## src/rtl/dmem_arb_pkg.sv

```systemverilog
// dmem_arb_pkg: requester indices and arbiter state type shared by the data-memory port arbiter
package dmem_arb_pkg;
  localparam int REQ_HOST  = 0;
  localparam int REQ_LOAD  = 1;
  localparam int REQ_STORE = 2;
  typedef enum logic {ARB, OWN} arb_state_e;
endpackage

```

## src/rtl/rr_pick.sv

```systemverilog
// rr_pick: combinational round-robin picker, first set request scanning upward from ptr
module rr_pick #(
  parameter int NREQ = 3,
  parameter int IW   = 2
) (
  input  logic [NREQ-1:0] req,
  input  logic [IW-1:0]   ptr,
  output logic [NREQ-1:0] win_oh,
  output logic [IW-1:0]   win_idx
);
  always_comb begin
    win_oh  = '0;
    win_idx = '0;
    // scan from the far end so the request nearest the pointer is written last and wins
    for (int k = NREQ - 1; k >= 0; k--) begin
      if (req[(int'(ptr) + k) % NREQ]) begin
        win_oh = '0;
        win_oh[(int'(ptr) + k) % NREQ] = 1'b1;
        win_idx = IW'((int'(ptr) + k) % NREQ);
      end
    end
  end
endmodule

```

## src/rtl/dmem_port_arbiter.sv

```systemverilog
// dmem_port_arbiter: round-robin, grant-locked sharing of the single-port data memory
module dmem_port_arbiter #(
  parameter int NREQ   = 3,
  parameter int ADDR_W = 17,
  parameter int DATA_W = 8
) (
  input  logic                   CLK,
  input  logic                   RSTN,
  input  logic [NREQ-1:0]        REQ,
  input  logic [NREQ-1:0]        VLD,
  input  logic [NREQ-1:0]        WE,
  input  logic [NREQ*ADDR_W-1:0] ADDR,
  input  logic [NREQ*DATA_W-1:0] WDATA,
  output logic [NREQ-1:0]        GNT,
  output logic [NREQ-1:0]        RVALID,
  output logic [DATA_W-1:0]      RDATA,
  output logic                   MEM_EN,
  output logic                   MEM_WE,
  output logic [ADDR_W-1:0]      MEM_ADDR,
  output logic [DATA_W-1:0]      MEM_WDATA,
  input  logic [DATA_W-1:0]      MEM_RDATA,
  output logic                   BUSY
);
  import dmem_arb_pkg::*;
  localparam int IW = NREQ > 1 ? $clog2(NREQ) : 1;
  arb_state_e      state_q, state_d;
  logic [NREQ-1:0] gnt_q, gnt_d, rvalid_q, rvalid_d, pick_oh;
  logic [IW-1:0]   owner_q, owner_d, ptr_q, ptr_d, pick_idx;
  rr_pick #(.NREQ(NREQ), .IW(IW)) u_pick (
    .req(REQ), .ptr(ptr_q), .win_oh(pick_oh), .win_idx(pick_idx)
  );
  always_comb begin
    state_d = state_q;
    gnt_d   = gnt_q;
    owner_d = owner_q;
    ptr_d   = ptr_q;
    if (state_q == ARB && |REQ) begin
      state_d = OWN;
      gnt_d   = pick_oh;
      owner_d = pick_idx;
    end else if (state_q == OWN && !REQ[owner_q]) begin
      state_d = ARB;
      gnt_d   = '0;
      ptr_d   = owner_q == IW'(NREQ - 1) ? '0 : owner_q + IW'(1);
    end
  end
  always_comb begin
    MEM_EN    = gnt_q[owner_q] & VLD[owner_q];
    MEM_WE    = MEM_EN & WE[owner_q];
    MEM_ADDR  = ADDR[int'(owner_q)*ADDR_W +: ADDR_W];
    MEM_WDATA = WDATA[int'(owner_q)*DATA_W +: DATA_W];
    // gnt_q is one-hot on the owner, so it doubles as the read tag
    rvalid_d  = (MEM_EN & ~MEM_WE) ? gnt_q : '0;
  end
  always_ff @(posedge CLK or negedge RSTN) begin
    if (!RSTN) begin
      state_q  <= ARB;
      gnt_q    <= '0;
      owner_q  <= '0;
      ptr_q    <= '0;
      rvalid_q <= '0;
    end else begin
      state_q  <= state_d;
      gnt_q    <= gnt_d;
      owner_q  <= owner_d;
      ptr_q    <= ptr_d;
      rvalid_q <= rvalid_d;
    end
  end
  assign GNT    = gnt_q;
  assign RVALID = rvalid_q;
  assign RDATA  = MEM_RDATA;
  assign BUSY   = |gnt_q;
endmodule

```

## config.mk

```make
export PLATFORM = asap7
export DESIGN_NAME = dmem_port_arbiter
export DESIGN_NICKNAME = d
export VERILOG_FILES = /design/src/rtl/dmem_arb_pkg.sv /design/src/rtl/rr_pick.sv /design/src/rtl/dmem_port_arbiter.sv
export SDC_FILE = /design/constraint.sdc
export NUM_CORES = 1
export LEC_CHECK = 0
export ABC_AREA = 1
export BUFFER_PORTS_ARGS = -buffer_cell BUFx2_ASAP7_75t_R
export CORE_MARGIN = 1.2
export CORE_UTILIZATION = 40
export CORNER = BC
export DETAILED_ROUTE_END_ITERATION = 8
export GPL_TIMING_DRIVEN = 1
export MAX_ROUTING_LAYER = M5
export PLACE_DENSITY = 0.92
export SLEW_MARGIN = 25
export SYNTH_ARGS = -nofsm -noshare
export SYNTH_HDL_FRONTEND = slang
export SYNTH_SLANG_ARGS = --single-unit
export TNS_END_PERCENT = 10
```

## constraint.sdc

```tcl
# times in ps, capacitances in fF
create_clock -name CLK -period 205 [get_ports CLK]
set_clock_uncertainty 15 [all_clocks]
set_input_delay 10.25 -clock CLK [delete_from_list [all_inputs] [get_ports CLK]]
set_output_delay 10.25 -clock CLK [all_outputs]
set_load 0.5 [all_outputs]
```

======== Word level (Yosys, flattened, before mapping) ========
Index checks and enable logic that the tools add are counted.
W data, S select, Z words.
storage, ports and cells
  flip-flop bits (word level) ............. 11
  input port bits ......................... 94
  output and inout port bits .............. 42
  logic and storage cells ................. 73
operators by class
  add/sub/neg operators ................... 3
  multiply operators ...................... 1
  divide/modulo/power cells ............... 3
  $lt $le $gt $ge ......................... 7
  equality and inequality tests ........... 1
  shift operators ......................... 2
  mux-type cells .......................... 35
  bitwise logic cells ..................... 6
  reductions and logical operators ........ 10
operators by type and width
  operator                 count
  $ge A32 B1 Y1 const B    3
  $lt A32 B4 Y1 const B    3
  $mod A32 B3 Y32 const B  2
  $shiftx A51 B8 Y17       1
  $mod A3 B3 Y32 const B   1
  $shiftx A24 B6 Y8        1
  $mux W3                  6
  $mux W1                  15
  $bmux W1 S2              7
  $mux W2                  4
  $mul A2 B5 Y7 const B    1
  $demux W1 S2             3
  $reduce_or A3 Y1         2
  $logic_and A1 B1 Y1      5
  $add A2 B1 Y3 const B    1
  $add A2 B2 Y3 const B    1
  $and A1 B1 Y1            3
  $lt A2 B3 Y1 const B     1
  $not A1 Y1               3
  $add A2 B1 Y2 const B    1
  $eq A2 B2 Y1 const B     1
  $reduce_and A2 Y1        1
  $reduce_bool A2 Y1       1
  $logic_not A1 Y1         1

======== Depth between registers and ports, before layout ========
  depth after elaboration ................. 10
  gate-level depth with buffers ........... 7
  depth with buffers taken out ............ 7

======== Cells and area by module ========
A second synthesis with hierarchy kept.
second synthesis, totals
  cell total of the unflattened synthesis .. 172
  area, all modules ....................... 20.660 um^2
by module, submodules not included
  module             instances  cells an instance  area an instance (um^2)  sequential area each (um^2)
  dmem_port_arbiter  1          143                17.729                   4.170
  rr_pick            1          29                 2.931                    0.000

======== Least setup slack after synthesis ========
No wires, ideal clock.
  path type ............................... register to register
  start point ............................. register owner_q[0]
  end point ............................... register gnt_q[0] (netlist: GNT[0])
  setup time .............................. 15.5 ps
  data arrival time ....................... 145.7 ps
  required time ........................... 174.5 ps
  path slack .............................. 28.8 ps
  stages on the path, launching flop included .. 8
  path buffers ............................ 1
  period minus slack after synthesis ...... 176.2 ps
  cell sequence ........................... DFFASRHQNx1 > BUFx6f > NAND2x2 > OA21x2 > NAND2x2 > AND2x4 > NAND2x1 > OAI21x1
between the ends
  cells in the longest elaborated chain, start to end .. 5
ends and longest elaborated chain
  what                           RTL line                 source
  from (decl)                    dmem_port_arbiter.sv:28  logic [IW-1:0] owner_q, owner_d, ptr_q, ptr_d, pick_idx;
  from (signal assigned)         dmem_port_arbiter.sv:65  owner_q <= owner_d;
  $bmux W1 S2                    dmem_port_arbiter.sv:41  end else if (state_q == OWN && !REQ[owner_q]) begin
  $mux W1 (implied by the code)  dmem_port_arbiter.sv:41
  $logic_not A1 Y1               dmem_port_arbiter.sv:41
  $logic_and A1 B1 Y1            dmem_port_arbiter.sv:41
  $reduce_bool A2 Y1 (no line)   --
  to (signal assigned)           dmem_port_arbiter.sv:64  gnt_q <= gnt_d;
  to (decl)                      dmem_port_arbiter.sv:27  logic [NREQ-1:0] gnt_q, gnt_d, rvalid_q, rvalid_d, pick_oh;
Every way passes these cells. The select of a mux whose other input is x is not followed.
A chain may end at the register's enable or synchronous reset.

======== Final worst setup path ========
  start point ............................. register owner_q[1]
  end point ............................... output MEM_ADDR[3]
between the ends
  cells in the longest elaborated chain, start to end .. 2
ends and longest elaborated chain
  what                RTL line                 source
  $mul A2 B5 Y7       dmem_port_arbiter.sv:50  MEM_ADDR = ADDR[int'(owner_q)*ADDR_W +: ADDR_W];
  $shiftx A51 B8 Y17  dmem_port_arbiter.sv:50
  to (decl)           dmem_port_arbiter.sv:19  output logic [ADDR_W-1:0] MEM_ADDR,
Every way passes these cells.

==> impl_metrics.ini <==
[detailed_routing]
drc_errors = 0
first_pass_iters = 4
wl_per_cell_microns = 1.90
vias = 2147
routed_via_density = 6.39
wl_microns = 639
drt_iter0_markers = 79
dr_wl_m4_microns = 82
wl_m3_microns = 264
wl_m2_microns = 222
ant_nets = 0

[cts]
cts.sinks = 11
clockRootBuffer = BUFx2
clk_latency_ps = 30
cts_buffer_depth = 2
cts_tree = built
numCtsBuffers = 3
clk_pin_slew_worst_paths_ps = 17
cts_max_level = 1

[place]
hpwlAfterDp_microns = 531
globalplace.congestion = 0.644
io_buffers = 119
dpl_cell_area_sq_um = 28.1
dp.cells = 317

[power_and_ir_drop]
peakVddDrop_mv = 6.83
power.density_mw_per_mm2 = 32900
leakage_uw = 0.0162
p_total_uw = 993

[timing]
worstMarginPinSlew_ps = 53.8
period_needed_ps = 206
slew_headroom_pct = 83.2
fin_crit_sh_pct = 101
hold_violations = 0
setup_viol_count_final = 14
timing.final.ws_setup_ps = -1.15
rsz0062_at_grt = true
fmaxAchievable_mhz = 4850
finalMaxSlewViolations = 0

[grt]
grtUsagem3_pct = 15.5
use_m2_pct = 18.5
gr-usage-all-layers_pct = 11.3
grt_overflow = 0
busiest_layer = M2
grt_max_degree = 26
grt_pass1_vias = 1967
grt_first_pass_wirelength_microns = 963
grtUsagem4_pct = 2.86

[logic_synthesis]
synth_cell_types = 27
ys_ff_latch = 11
seq_area_frac_synth_pct = 22.1
synth_area_leader_cell = DFFASRHQNx1
syn_inst = 156
syn_avg_cell_area_sq_um = 0.121
synth_top_area_share_pct = 22.1
synth_area_sq_um = 18.9
synth_area_leaders = DFFASRHQNx1 (22%), AO221x1 (20%), AND3x1 (14%)
yosysWarnings = 1

[setup_path]
crit_path_end_kind = output pin
path_max_fanout = 16
critPathRequiredTime_ps = 180
start_kind = register
critPathArrivalTime_ps = 181
crit_type = register to output pin

[floorplanning]
ioPinCount = 136
core-area_sq_um = 44.1
start_util_pct = 42.8
die_w_microns = 9.27
die_y_microns = 9.27
dieArea_sq_um = 85.8
rows = 24

[outcome]
violations = setup timing
status = finished with violations

[cells_and_area]
layout-drive-gt1-share_pct = 56.3
fillers = 249
area_growth_pct = 59.9
diodes = 0
layout_commonest_cell = BUFx2
most-common-layout-cells = BUFx2 (122), AND3x1 (30), AO221x1 (25)
fin_area_sq_um = 30.2
fin_nets = 383
layout.cells.non_filler = 336

[run]
maxCapViolations = 0

[hold_path]
worstHoldPathType = primary input to register
[what timing repair did]
action / 4_1_cts / 5_1_grt
hold endpoints to repair: 13 / 0
setup buffers: 7 / 1
gates resized for setup: 5 / 7
setup endpoints to repair: 27 / 26
hold buffers: 6 / 0
gates cloned: 1 / 0
pin swaps: 2 / 7
[layout make-up]
type	instances	area, sq um	area share, %
multi-input cells	105	12.0	39.8
repair buffers	140	10.8	35.8
flip-flops and latches	11	4.17	13.8
well taps	48	1.40	4.64
inverters	17	0.846	2.80
tie cells	11	0.481	1.60
clock buffers	4	0.452	1.50
[worst paths after layout]
| check | from | endpoint | slack (ps) | depth (start not counted) |
|---|---|---|---|---|
| worst max-delay path | owner_q[1] | MEM_ADDR[3] | -1 | 5 |
| worst min-delay path | REQ[2] | state_q | 1 | 4 |
| worst max register to register | owner_q[1] | GNT[2] | 14 | 8 |
| worst min register to register | GNT[1] | RVALID[1] | 28 | 1 |
| max in group asynchronous | RSTN | owner_q[1] | 153 | 5 |
| min in group asynchronous | RSTN | state_q | 10 | 5 |
[synth_stat cells, drive strengths merged]
library cell,number
AO221,26
DFFASRHQN,11
OAI21,5
AND3,30
AND2,4
AOI22,2
AO31,1
NOR3,3
AOI221,1
AOI21,2
NOR2,11
OA21,3
OR3,2
BUF,22
NAND2,10
AOI211,1
AO21,4
TIEHI,1
INV,17
[state kept, by name, indices dropped and copies added (netlist names)]
name	flops
owner_q	2
ptr_q	2
RVALID	3
GNT	3
state_q	1
[report_power, final]
part / switching, uW / internal [uW]
clock network: 29.5 / 52.3
logic: 358 / 418
registers: 30.8 / 104
[kinds of logic (layout without fill, tap and decap cells)]
family          count (synthesis)  in the layout  share of synthesized area (%)
other cells                     1             11                          0.232
compound gates                 45             45                           32.7
buf+inv                        39            161                           14.4
flops                          11             11                           22.1
simple gates                   60             60                           30.5
[per-stage QoR]
stage | hold slack, ps | setup TNS [ps] | util (%) | setup slack [ps]
after detailed placement | -0.0369 | 0 | 63.8 | 15.8
after floorplan | -21.7 | 0 | - | 28.8
after global routing | 2.28 | -139 | 68.4 | -9.30
after CTS | 0.602 | -1.15 | 67.7 | -0.723
final | 1.04 | -10.4 | 68.4 | -1.15
after global placement | 0.0910 | 0 | 63.8 | 18.7
[metal layers]
layer	share of wire, %	vias to the layer above
M7	0	-
M6	0	0
M5	11	0
M4	13	75
M3	41	219
M2	35	1035
M1	-	818
[critical path, cell delays in order (launching register included)]
cell,delay (ps)
DFFASRHQNx1,54
BUFx3,21
NOR2x2,12
BUFx3,23
AO221x1,24
BUFx2,13
Note: power is estimated with default switching activity, not from simulation.
